**config.mk**
```make
export PLATFORM = ihp-sg13g2
export DESIGN_NAME = core_seq
export DESIGN_NICKNAME = d
export VERILOG_FILES = /design/src/rtl/core_seq.sv
export SDC_FILE = /design/constraint.sdc
export NUM_CORES = 1
export LEC_CHECK = 0
export BUFFER_PORTS_ARGS = -buffer_cell sg13g2_buf_2
export CORE_MARGIN = 35
export CORE_UTILIZATION = 52
export DETAILED_ROUTE_END_ITERATION = 16
export GPL_ROUTABILITY_DRIVEN = 1
export PLACE_DENSITY_LB_ADDON = 0.1
export RECOVER_POWER = 50
export SETUP_SLACK_MARGIN = 0.1
export SYNTH_ARGS = -nofsm -noshare
export SYNTH_HDL_FRONTEND = slang
export SYNTH_SLANG_ARGS = --single-unit
```
**constraint.sdc**
```tcl
create_clock -name clk -period 1.85 [get_ports clk]
set_input_delay 0.37 -clock clk [delete_from_list [all_inputs] [get_ports clk]]
set_output_delay 0.37 -clock clk [all_outputs]
set_load 0.05 [all_outputs]
```
**src/rtl/core_seq.sv**
```systemverilog
// core_seq: single-issue instruction sequencer.
//
// Walks one instruction at a time through fetch, decode, execute and
// writeback. It hands the fetched word to an external decoder and execute
// unit and strobes the register file once per retired instruction.
//
// Ports
//   clk           single clock, rising edge
//   rst           asynchronous reset, active low
//   imem_req      fetch request, held with imem_addr until imem_gnt
//   imem_addr     fetch address (always equal to pc)
//   imem_gnt      fetch request accepted this cycle
//   imem_rvalid   fetch data valid (only honoured while waiting for data)
//   imem_rdata    fetched instruction word
//   inst          instruction register driven to decode
//   inst_valid    inst holds an instruction in flight
//   dec_illegal   decoder rejected inst
//   dec_rd_w_ena  decoder requests a register write for inst
//   exe_busy      execute unit needs more cycles
//   wb_ena        register-file write strobe, one cycle per instruction
//   halt_req      stop at the next instruction boundary
//   halted        sequencer is parked in HALT
//   trap          sticky illegal-instruction flag (cleared only by reset)
//   pc            address of the current instruction
//   retired       retired-instruction counter
module core_seq #(
  parameter logic [63:0] RESET_PC = 64'h0000_0000_8000_0000,
  parameter int unsigned PC_STEP  = 4
) (
  input  logic        clk,
  input  logic        rst,
  output logic        imem_req,
  output logic [63:0] imem_addr,
  input  logic        imem_gnt,
  input  logic        imem_rvalid,
  input  logic [31:0] imem_rdata,
  output logic [31:0] inst,
  output logic        inst_valid,
  input  logic        dec_illegal,
  input  logic        dec_rd_w_ena,
  input  logic        exe_busy,
  output logic        wb_ena,
  input  logic        halt_req,
  output logic        halted,
  output logic        trap,
  output logic [63:0] pc,
  output logic [63:0] retired
);

  localparam logic [63:0] PC_INC = 64'(PC_STEP);

  typedef enum logic [2:0] {
    IDLE,
    FETCH_REQ,
    FETCH_WAIT,
    DECODE,
    EXECUTE,
    WRITEBACK,
    HALT
  } state_t;

  state_t state;

  // The fetch address is the architectural pc; no separate fetch pointer.
  assign imem_addr = pc;

  // All outputs are registered and updated together with the state they
  // belong to, so each output changes exactly on the state transition.
  always_ff @(posedge clk or negedge rst) begin
    if (!rst) begin
      state      <= IDLE;
      pc         <= RESET_PC;
      inst       <= '0;
      retired    <= '0;
      trap       <= 1'b0;
      imem_req   <= 1'b0;
      inst_valid <= 1'b0;
      wb_ena     <= 1'b0;
      halted     <= 1'b0;
    end else begin
      case (state)
        IDLE: begin
          if (halt_req) begin
            state  <= HALT;
            halted <= 1'b1;
          end else begin
            state    <= FETCH_REQ;
            imem_req <= 1'b1;
          end
        end

        // Data can only arrive after the grant, so rvalid is ignored here.
        FETCH_REQ: begin
          if (imem_gnt) begin
            state    <= FETCH_WAIT;
            imem_req <= 1'b0;
          end
        end

        // No timeout: the memory is trusted to answer eventually.
        FETCH_WAIT: begin
          if (imem_rvalid) begin
            inst       <= imem_rdata;
            inst_valid <= 1'b1;
            state      <= DECODE;
          end
        end

        // An illegal instruction parks the core without retiring it.
        DECODE: begin
          if (dec_illegal) begin
            state      <= HALT;
            trap       <= 1'b1;
            halted     <= 1'b1;
            inst_valid <= 1'b0;
          end else begin
            state <= EXECUTE;
          end
        end

        // The write strobe is registered here from the stable decode of inst
        // so that it is high for exactly the single WRITEBACK cycle.
        EXECUTE: begin
          if (!exe_busy) begin
            state  <= WRITEBACK;
            wb_ena <= dec_rd_w_ena;
          end
        end

        WRITEBACK: begin
          wb_ena     <= 1'b0;
          inst_valid <= 1'b0;
          pc         <= pc + PC_INC;
          retired    <= retired + 64'd1;
          if (halt_req) begin
            state  <= HALT;
            halted <= 1'b1;
          end else begin
            state    <= FETCH_REQ;
            imem_req <= 1'b1;
          end
        end

        // A trapped core stays here until reset.
        HALT: begin
          if (!halt_req && !trap) begin
            state    <= FETCH_REQ;
            halted   <= 1'b0;
            imem_req <= 1'b1;
          end
        end

        default: begin
          state <= IDLE;
        end
      endcase
    end
  end

endmodule

```
==> results of run 1 <==
[area by class of cell]
class,count,share of cell area
inverter,27,0.008374
multi-input combinational,431,0.2864
tie,4,0.001654
clock inverter,6,0.001861
sequential,166,0.4634
clock buffer,49,0.08570
timing repair buffer,326,0.1527
[metrics by stage]
step,std cells,instance area (um2),utilization
2_1_floorplan,724,14080,-
3_3_place_gp,948,16140,0.6194
3_5_place_dp,949,16150,0.6197
4_1_cts,1004,17690,0.6786
5_1_grt,1009,17550,0.6734
6_report,1009,17550,0.6734
[cells in the final DEF, fill, tap and decap left out, types with 5 or more instances in the layout]
master / instances
and3_1: 9
a21oi_1: 5
inv_1: 33
xor2_1: 46
o21ai_1: 10
xnor2_1: 79
dfrbpq_1: 166
buf_16: 16
buf_2: 169
or2_1: 5
buf_8: 33
buf_1: 156
nor4_1: 13
nor2_1: 34
nand2_1: 49
nor3_1: 33
nand2b_1: 7
a21o_1: 6
nor4_2: 6
mux2_1: 33
nand4_1: 38
nand3_1: 36
[kinds of logic after synthesis]
logic type,after synthesis,synth area share
xor+xnor,125,0.1290
compound gates,24,0.01767
simple gates,249,0.1669
other cells,1,0.0005162
mux,33,0.04259
buf+inv,123,0.06491
flops,166,0.5784
[final timing paths]
path	to	cells after the start
setup / recovery	imem_addr[55]	7
min in group asynchronous	imem_addr[37]	1
hold / removal	inst[25]	2
max in group asynchronous	retired[57]	4
hold reg to reg	retired[63]	1
setup reg to reg	imem_addr[55]	7
[power by group through the flow]
| stage | combinational (mW) | clock [mW] | sequential, mW |
|---|---|---|---|
| floorplan | 0.734 | 0 | 6.58 |
| global placement | 2.22 | 0 | 5.83 |
| detailed placement | 2.23 | 0 | 5.84 |
| CTS | 2.25 | 3.77 | 5.81 |
| global route | 2.26 | 3.93 | 5.84 |
| finish | 2.13 | 3.73 | 5.80 |
[per-layer routing]
metal   wire, um  track usage  up-vias
Metal4       316            0        0
Metal2     19180       0.2046     2814
Metal1         -            -     3074
Metal5         0            0        -
Metal3     14870       0.1257       66
[sequential cells by signal (all words and copies together) (netlist names)]
signal	flops
inst	32
state	3
retired	64
inst_valid	1
imem_req	1
trap	1
wb_ena	1
halted	1
imem_addr	62
[worst reg2reg max path, stage delays in order, from the launching register on]
cell	delay, ns
dfrbpq_1	0.24
nand3_1	0.20
nor4_2	0.29
nand4_1	0.16
buf_1	0.15
buf_1	0.13
nor4_1	0.20
xor2_1	0.13
[what timing repair did]
| action | CTS | global route |
|---|---|---|
| setup buffers | 0 | 5 |
| gates resized for setup | 0 | 2 |
| setup endpoints to repair | 1 | 33 |
| pin swaps | 1 | 2 |
| hold buffers | 0 | 0 |
==> impl_metrics.csv, run 1 <==
group,metric,value,unit
worst_setup_path,cp_num_buf_inv,2,
worst_setup_path,cp.required,2.09,ns
worst_setup_path,worstPathMaxFanout,6,
worst_setup_path,path_cells,"nand3_1 > nor4_2 > nand4_1 > buf_1 > buf_1 > nor4_1 > xor2_1",
worst_setup_path,critPathMostFrequentCell,"buf_1",
die,start_util,0.5395,
sta,hold_viol,0,
pwr,clockPowerShare,0.320,
finish,regArea,0.008132,mm2
clock_tree,cts_max_level,5,
routing,avgRoutedWirePerCell,34.06,um
sta,rsz0062_at_grt,"yes",
finish,area_growth,24.83,%
global_route,grt_usage,0.08062,
worst_setup_path,startpoint_type,"flip-flop",
worst_setup_path,slowest_delay,0.29,ns
sta,setup_ws,0.2258,ns
finish,layout-drive-gt1-share,0.2250,
sta,fin_crit,1.624,ns
finish,fill_cells,1241,
worst_setup_path,r2r-start,"imem_addr[28]",
clock_tree,clock_path_buffers,3,
run_status,status,"complete, but fails checks",
worst_setup_path,critPathCaptureType,"flip-flop",
finish,multi_input_area,0.005026,mm2
global_route,gr-total-overflow,0,
sta,post-route-period-util,0.8779,
clock_tree,clk_pin_slew,0.03,ns
pwr,vdd_drop_max,21.61,mV
pwr,p_sw_frac,0.2475,
yosys,synth_most_common_cell,"dfrbpq_1",
routing,vias_per_cell,5.901,
sta,relSlewSlack,0.8726,
yosys,synthCells,721,
yosys,ys.flop_type,"dfrbpq_1",
pwr,power_density,664.1,mW/mm2
sta,fin_setup_tns,0,ns
pwr,p_switching,2.885,mW
die,fp.dieW,234.4,um
pwr,power,11.65,mW
yosys,ys_seq_area_frac,0.5784,
sta,fmax,615.7,MHz
yosys,syn_avg_cell_area,19.50,um2
worst_setup_path,worst_path_max_delay_cell,"nor4_2",
die,die_area,0.05496,mm2
clock_tree,cts_tree,"done",
yosys,ys_types,31,
job,maxCapViolations,0,
placement,dp_hpwl,28.08,mm
pwr,power.leakage,650.2,nW
routing,first_pass_iters,4,
pwr,p_int,8.769,mW
yosys,synth_top_cell_by_area,"dfrbpq_1",
clock_tree,cts_buffers,49,
routing,drtIter0Drc,344,
finish,fin_nets,1045,
die,tapcell.inserted,0,
worst_setup_path,r2r_slack,0.23,ns
pwr,pwr-share-seq,0.498,
finish,diodes,0,
global_route,grt_pass1_vias,6234,
worst_setup_path,path_delay_family,"simple AND/OR/NAND/NOR gates",
sta,worst_hold_slack,0.1908,ns
routing,remaining_drc_errors,0,
routing,via_count,5954,
sta,setup_viol_count_final,0,
sta,drv_fanout,1,
placement,place_congestion,0.5936,
sta,tightest_slew,0.3195,ns
die,fp.coreArea,0.02606,mm2
yosys,syn_area,0.01406,mm2
worst_hold_path,hp-class,"in2reg",
worst_hold_path,min_from,"imem_rdata[25]",
global_route,grt_pass1_wl,49.46,mm
global_route,grt_max_degree,17,
die,ios,269,
worst_setup_path,critPathKind,"reg2reg",
pwr,pwr-share-comb,0.183,
die,row_count,42,
placement,port_buffers,264,
yosys,synth-seq-cells,166,
worst_setup_path,cp-startpoint,"imem_addr[28]",
sta,drv_slew,0,
die,die_height,234.4,um
global_route,grt_antenna_before_repair,0,
routing,antenna_left,0,
clock_tree,cts_sinks,166,
routing,wl,34.37,mm
yosys,synth_common_cells,"166 x dfrbpq_1, 82 x buf_1, 79 x xnor2_1",
sta,clock_skew,0.007655,ns
clock_tree,clock_latency,0.37,ns
yosys,synth_top_area_frac,0.5784,
yosys,yosysWarnings,1,
run_status,violations,"max-fanout violations",
clock_tree,root_buffer,"buf_8",
placement,place_worst_setup_slack,0.1139,ns
yosys,synth_area_leaders,"dfrbpq_1 58%, xnor2_1 8.2%, xor2_1 4.7%, mux2_1 4.3%, buf_1 4.2%",
worst_setup_path,arrival,1.86,ns
(Power assumes the default switching activity.)
==> run 2: changes to the inputs <==
--- a/config.mk
+++ b/config.mk
@@ -6,8 +6,11 @@
 export NUM_CORES = 1
 export LEC_CHECK = 0
 export BUFFER_PORTS_ARGS = -buffer_cell sg13g2_buf_2
+export CELL_PAD_IN_SITES_DETAIL_PLACEMENT = 1
+export CELL_PAD_IN_SITES_GLOBAL_PLACEMENT = 2
 export CORE_MARGIN = 35
-export CORE_UTILIZATION = 52
+export CORE_UTILIZATION = 34
+export CTS_CLUSTER_SIZE = 4
 export DETAILED_ROUTE_END_ITERATION = 16
 export GPL_ROUTABILITY_DRIVEN = 1
 export PLACE_DENSITY_LB_ADDON = 0.1
==> run 2 against run 1 <==
  * The flow still finishes with violations (max-fanout violations)
  * Non-clock buffer count is 16 higher
  * Utilization is 24 points lower
  * Design area is 0.77% higher
  * Power is 0.42% higher
  * Routed wire length is 11% higher
  * Fmax is 0.25% higher
  * Largest cell class unchanged
==> impl_metrics.csv, run 2 (synthesized netlist as in run 1, its figures left out) <==
group,metric,value,unit
run_status,status,"complete, but fails checks",
run_status,violations,"max-fanout violations",
sta,rsz0062_at_grt,"yes",
clock_tree,cts_sinks,166,
worst_setup_path,cp-startpoint,"imem_addr[18]",
worst_setup_path,reg2reg_depth,9,
sta,drv_fanout,1,
finish,area_growth,25.78,%
worst_setup_path,worstPathMaxFanout,7,
pwr,pwr-share-seq,0.496,
pwr,vdd_drop_max,7.097,mV
worst_setup_path,r2r-end,"imem_addr[39]",
clock_tree,clock_latency,0.37,ns
routing,via_count,6020,
clock_tree,cts_tree,"done",
clock_tree,cts-hold-fix-buffers,0,
finish,final_cell_mix,"171 x buf_2, 167 x buf_1, 166 x dfrbpq_1, 79 x xnor2_1, 49 x nand2_1",
finish,diodes,0,
worst_setup_path,cp.required,2.09,ns
sta,relSlewSlack,0.8703,
sta,fin_setup_tns,0,ns
placement,port_buffers,264,
sta,setup_viol_count_final,0,
worst_hold_path,hp-class,"in2reg",
placement,dp_hpwl,31.33,mm
worst_setup_path,startpoint_type,"flip-flop",
die,die_height,273.4,um
pwr,clockPowerShare,0.320,
finish,fill_cells,2752,
pwr,power.leakage,1460,nW
die,start_util,0.3456,
job,maxCapViolations,0,
sta,post-route-period-util,0.8758,
worst_hold_path,min_from,"imem_rdata[29]",
sta,hold_viol,0,
global_route,grt_pass1_vias,6769,
sta,tightest_slew,0.3253,ns
routing,first_pass_iters,6,
finish,layout_commonest_cell,"buf_2",
sta,fmax,617.2,MHz
finish,fin_nets,1061,
pwr,power_density,661.8,mW/mm2
die,row_count,53,
global_route,grt_max_degree,17,
global_route,gr-total-overflow,0,
finish,layout-drive-gt1-share,0.2254,
placement,place_congestion,0.6051,
pwr,pwr-share-comb,0.183,
die,tapcell.inserted,0,
clock_tree,root_buffer,"buf_8",
die,fp.coreArea,0.04068,mm2
worst_setup_path,endpoint,"imem_addr[39]",
sta,fin_crit,1.620,ns
pwr,p_switching,2.922,mW
worst_setup_path,critPathCaptureType,"flip-flop",
clock_tree,cts_max_level,5,
global_route,grt_pass1_wl,54.86,mm
die,fp.dieW,273.4,um
die,ios,269,
worst_setup_path,critPathKind,"reg2reg",
worst_setup_path,arrival,1.86,ns
routing,drtIter0Drc,178,
worst_setup_path,r2r-start,"imem_addr[18]",
clock_tree,cts_buffers,49,
die,die_area,0.07472,mm2
routing,antenna_left,0,
global_route,grt_antenna_before_repair,0,
sta,clock_skew,0.005872,ns
finish,largest_reg_flops,64,
routing,remaining_drc_errors,0,
global_route,grt_usage,0.06671,
pwr,p_sw_frac,0.2497,
routing,wl,38.07,mm
worst_setup_path,r2r_slack,0.23,ns
finish,top_register,"retired",
pwr,p_int,8.780,mW
pwr,power,11.70,mW
clock_tree,clock_path_buffers,3,
routing,avgRoutedWirePerCell,37.14,um
routing,vias_per_cell,5.873,
clock_tree,clk_pin_slew,0.03,ns
sta,drv_slew,0,
## run 2: metal layers
metal	vias to the layer above	part of all wire	GRT usage	wire [um]
Metal5	-	0	0	0
Metal4	0	0.0014	0	53
Metal3	15	0.47	0.1123	18020
Metal2	2894	0.53	0.1589	20000
Metal1	3111	-	-	-
## run 2: power by group through the flow
stage	Combinational [mW]	Clock, mW	Sequential [mW]
5_1_grt	2.29	3.98	5.86
3_3_place_gp	2.25	0	5.85
6_report	2.14	3.75	5.81
2_1_floorplan	0.734	0	6.58
4_1_cts	2.29	3.83	5.83
3_5_place_dp	2.25	0	5.87
## run 2: per-stage QoR
step | area (um2) | hold slack (ns) | utilization | cells | setup slack (ns)
after floorplan | 14080 | 0.2961 | - | 724 | 0.3408
after CTS | 17790 | 0.1572 | 0.4373 | 1016 | 0.1031
after detailed placement | 16200 | 0.2795 | 0.3981 | 956 | 0.05344
after global routing | 17690 | 0.1519 | 0.4348 | 1025 | 0.06131
final | 17690 | 0.1901 | 0.4348 | 1025 | 0.2298
after global placement | 16200 | 0.2667 | 0.3981 | 956 | 0.1338
## run 2: timing repair
item,in CTS,in global routing
pin swaps,2,5
gates resized for setup,0,3
setup buffers,5,9
endpoints found under the setup margin,6,23
## run 2: worst max-delay path: stages, from the launching register on
cell and delay, ns:
dfrbpq_1 0.27, nand4_1 0.16, buf_4 0.11, nor3_1 0.10, buf_1 0.15, nand4_1 0.16
buf_2 0.16, buf_1 0.13, nor3_1 0.14, xor2_1 0.12
## run 2: worst min path at each step
stage / slack [ns] / cells past startpoint / end
5_1_grt: 0.15 / 2 / inst[0]
4_1_cts: 0.16 / 2 / inst[0]
3_3_place_gp: 0.27 / 1 / retired[63]
6_report: 0.19 / 2 / inst[29]
2_1_floorplan: 0.30 / 2 / imem_addr[31]
3_5_place_dp: 0.28 / 1 / retired[63]
## run 2: area by class of cell
type,instances,area (um2),area share
repair buffers,342,2821,0.1595
multi-input cells,431,5019,0.2838
flip-flops and latches,166,8132,0.4598
tie cells,4,29.03,0.001642
inverters,27,147.0,0.008310
clock buffers,49,1504,0.08505
clock inverters,6,32.66,0.001847
==> run 3: changes to the inputs <==
--- a/config.mk
+++ b/config.mk
@@ -9,7 +9,7 @@
 export CELL_PAD_IN_SITES_DETAIL_PLACEMENT = 1
 export CELL_PAD_IN_SITES_GLOBAL_PLACEMENT = 2
 export CORE_MARGIN = 35
-export CORE_UTILIZATION = 34
+export CORE_UTILIZATION = 37
 export CTS_CLUSTER_SIZE = 4
 export DETAILED_ROUTE_END_ITERATION = 16
 export GPL_ROUTABILITY_DRIVEN = 1
==> constraint.sdc (replaced) <==
create_clock -name clk -period 2.1 [get_ports clk]
set_input_delay 0.42 -clock clk [delete_from_list [all_inputs] [get_ports clk]]
set_output_delay 0.42 -clock clk [all_outputs]
set_load 0.05 [all_outputs]
==> run 3 against run 2 <==
  * The run still ends with max-fanout violations unresolved
  * Routed wire length fell by 1.2%
  * Design area down 1.1%
  * Via count is 0.76% lower
  * First-iteration DRC count up 38%
  * Critical path depth decreased by 2
  * Global-route usage grew 0.28 points
  * Flip-flop and latch count unchanged
  * Sequential power shrank 12%
  * Fmax down 4.7%
  * Register-to-register slack improved by 0.17 ns
  * Worst setup slack better by 0.17 ns
==> impl_metrics.csv, run 3 (synthesized netlist as in run 1, its figures left out) <==
group,metric,value,unit
clock_tree,cts_sinks,166,
global_route,grt_usage,0.06951,
global_route,grt_pass1_vias,6557,
worst_setup_path,cp.required,2.34,ns
clock_tree,cts_max_level,5,
run_status,violations,"max-fanout violations",
finish,top_register,"retired",
die,fp.coreArea,0.03683,mm2
clock_tree,cts_tree,"done",
sta,tightest_slew,0.4098,ns
worst_setup_path,critPathKind,"reg2reg",
sta,drv_fanout,1,
worst_setup_path,worst_path_max_delay_cell,"nand4_1",
die,ios,269,
global_route,gr-total-overflow,0,
routing,drtIter0Drc,245,
pwr,power.leakage,1235,nW
clock_tree,clock_latency,0.37,ns
routing,remaining_drc_errors,0,
run_status,status,"complete, but fails checks",
clock_tree,cts_setup_buffers,0,
worst_setup_path,r2r_slack,0.40,ns
sta,setup_viol_count_final,0,
placement,place_congestion,0.5691,
placement,place_area,0.01615,mm2
routing,avgRoutedWirePerCell,37.44,um
routing,wl,37.59,mm
pwr,vdd_drop_max,10.03,mV
finish,final_core_util,0.4750,
placement,dp.cells,949,
global_route,grt_antenna_before_repair,0,
routing,metal4WireLength,254,um
clock_tree,cts_buffers,49,
sta,post-route-period-util,0.8093,
global_route,grt_max_degree,17,
routing,first_pass_iters,4,
worst_setup_path,path_cells,"nand4_1 > nor3_2 > nand3_1 > buf_1 > buf_1 > nor3_1 > xor2_1",
sta,fin_setup_tns,0,ns
die,start_util,0.3817,
sta,clock_skew,0.01069,ns
finish,stdcell_count,1004,
sta,fin_crit,1.700,ns
sta,hold_viol,0,
worst_setup_path,startpoint_type,"flip-flop",
sta,rsz0062_at_grt,"no",
clock_tree,root_buffer,"buf_8",
job,maxCapViolations,0,
finish,diodes,0,
pwr,power_density,589.6,mW/mm2
routing,antenna_left,0,
clock_tree,clock_path_buffers,3,
die,fp.dieW,264.9,um
worst_setup_path,worstPathMaxFanout,8,
sta,drv_slew,0,
global_route,grt_pass1_wl,54.04,mm
worst_setup_path,critPathCaptureType,"flip-flop",
worst_setup_path,arrival,1.94,ns
worst_setup_path,critPathMostFrequentCell,"buf_1",
finish,largest_reg_flops,64,
routing,via_count,5974,
die,die_height,264.9,um
routing,wl_metal2,20.88,mm
worst_hold_path,hp-class,"in2reg",
finish,final_cell_mix,"166 x dfrbpq_1, 164 x buf_2, 157 x buf_1, 79 x xnor2_1, 49 x nand2_1",
finish,area_growth,24.43,%
die,tapcell.inserted,0,
placement,dp_hpwl,30.89,mm
routing,wl_metal3,16.46,mm
sta,relSlewSlack,0.8366,
finish,layout-drive-gt1-share,0.2201,
sta,fmax,588.4,MHz
placement,port_buffers,264,
clock_tree,clk_pin_slew,0.03,ns
finish,layout_commonest_cell,"dfrbpq_1",
die,row_count,50,
finish,fill_cells,2416,
routing,vias_per_cell,5.950,
finish,post-route-cell-area,0.01749,mm2
worst_setup_path,slowest_delay,0.25,ns
die,die_area,0.07019,mm2
finish,fin_nets,1040,
## run 3: what timing repair did
action / 4_1_cts / 5_1_grt
setup endpoints to repair: 0 / 6
gates resized for setup: 0 / 2
hold buffers: 0 / 0
## run 3: worst paths after layout
kind	start	cells past startpoint	to
max	imem_addr[5]	7	imem_addr[32]
min	imem_rdata[24]	2	inst[24]
min reg2reg	retired[63]	1	retired[63]
max in group asynchronous	rst	4	inst[13]
max reg2reg	imem_addr[5]	7	imem_addr[32]
min in group asynchronous	rst	1	imem_addr[43]
## run 3: through the flow
| step | hold slack, ns | setup WS [ns] | power, mW |
|---|---|---|---|
| after floorplan | 0.2961 | 0.5908 | 6.439 |
| after global placement | 0.2653 | 0.3603 | 7.106 |
| after detailed placement | 0.2658 | 0.2727 | 7.144 |
| after CTS | 0.2037 | 0.2480 | 10.49 |
| after global routing | 0.1999 | 0.1977 | 10.66 |
| final | 0.2350 | 0.4004 | 10.31 |
## run 3: report_power, final
group,internal (mW),switching [mW],total (mW)
sequential,4.91,0.212,5.12
combinational,0.543,1.33,1.88
clock,2.27,1.05,3.32
## run 3: routing by layer
metal   global-route usage  vias up  share of wire
Metal4                   0        0         0.0068
Metal2              0.1747     2879           0.56
Metal3              0.1098       36           0.44
Metal1                   -     3059              -
Metal5                   0        -              0
## run 3: cell type report
cell class	count	area [um2]	area share
clock buffer	49	1504	0.08598
multi-input combinational	431	5022	0.2871
clock inverter	6	32.66	0.001867
sequential	166	8132	0.4648
tie	4	29.03	0.001659
timing repair buffer	321	2627	0.1502
inverter	27	147.0	0.008401
## run 3: worst max-delay path, delay by kind of cell (launching register included)
kind | cells | cell delay (ns)
flops | 1 | 0.24
buf+inv | 2 | 0.33
simple gates | 4 | 0.87
xor+xnor | 1 | 0.14
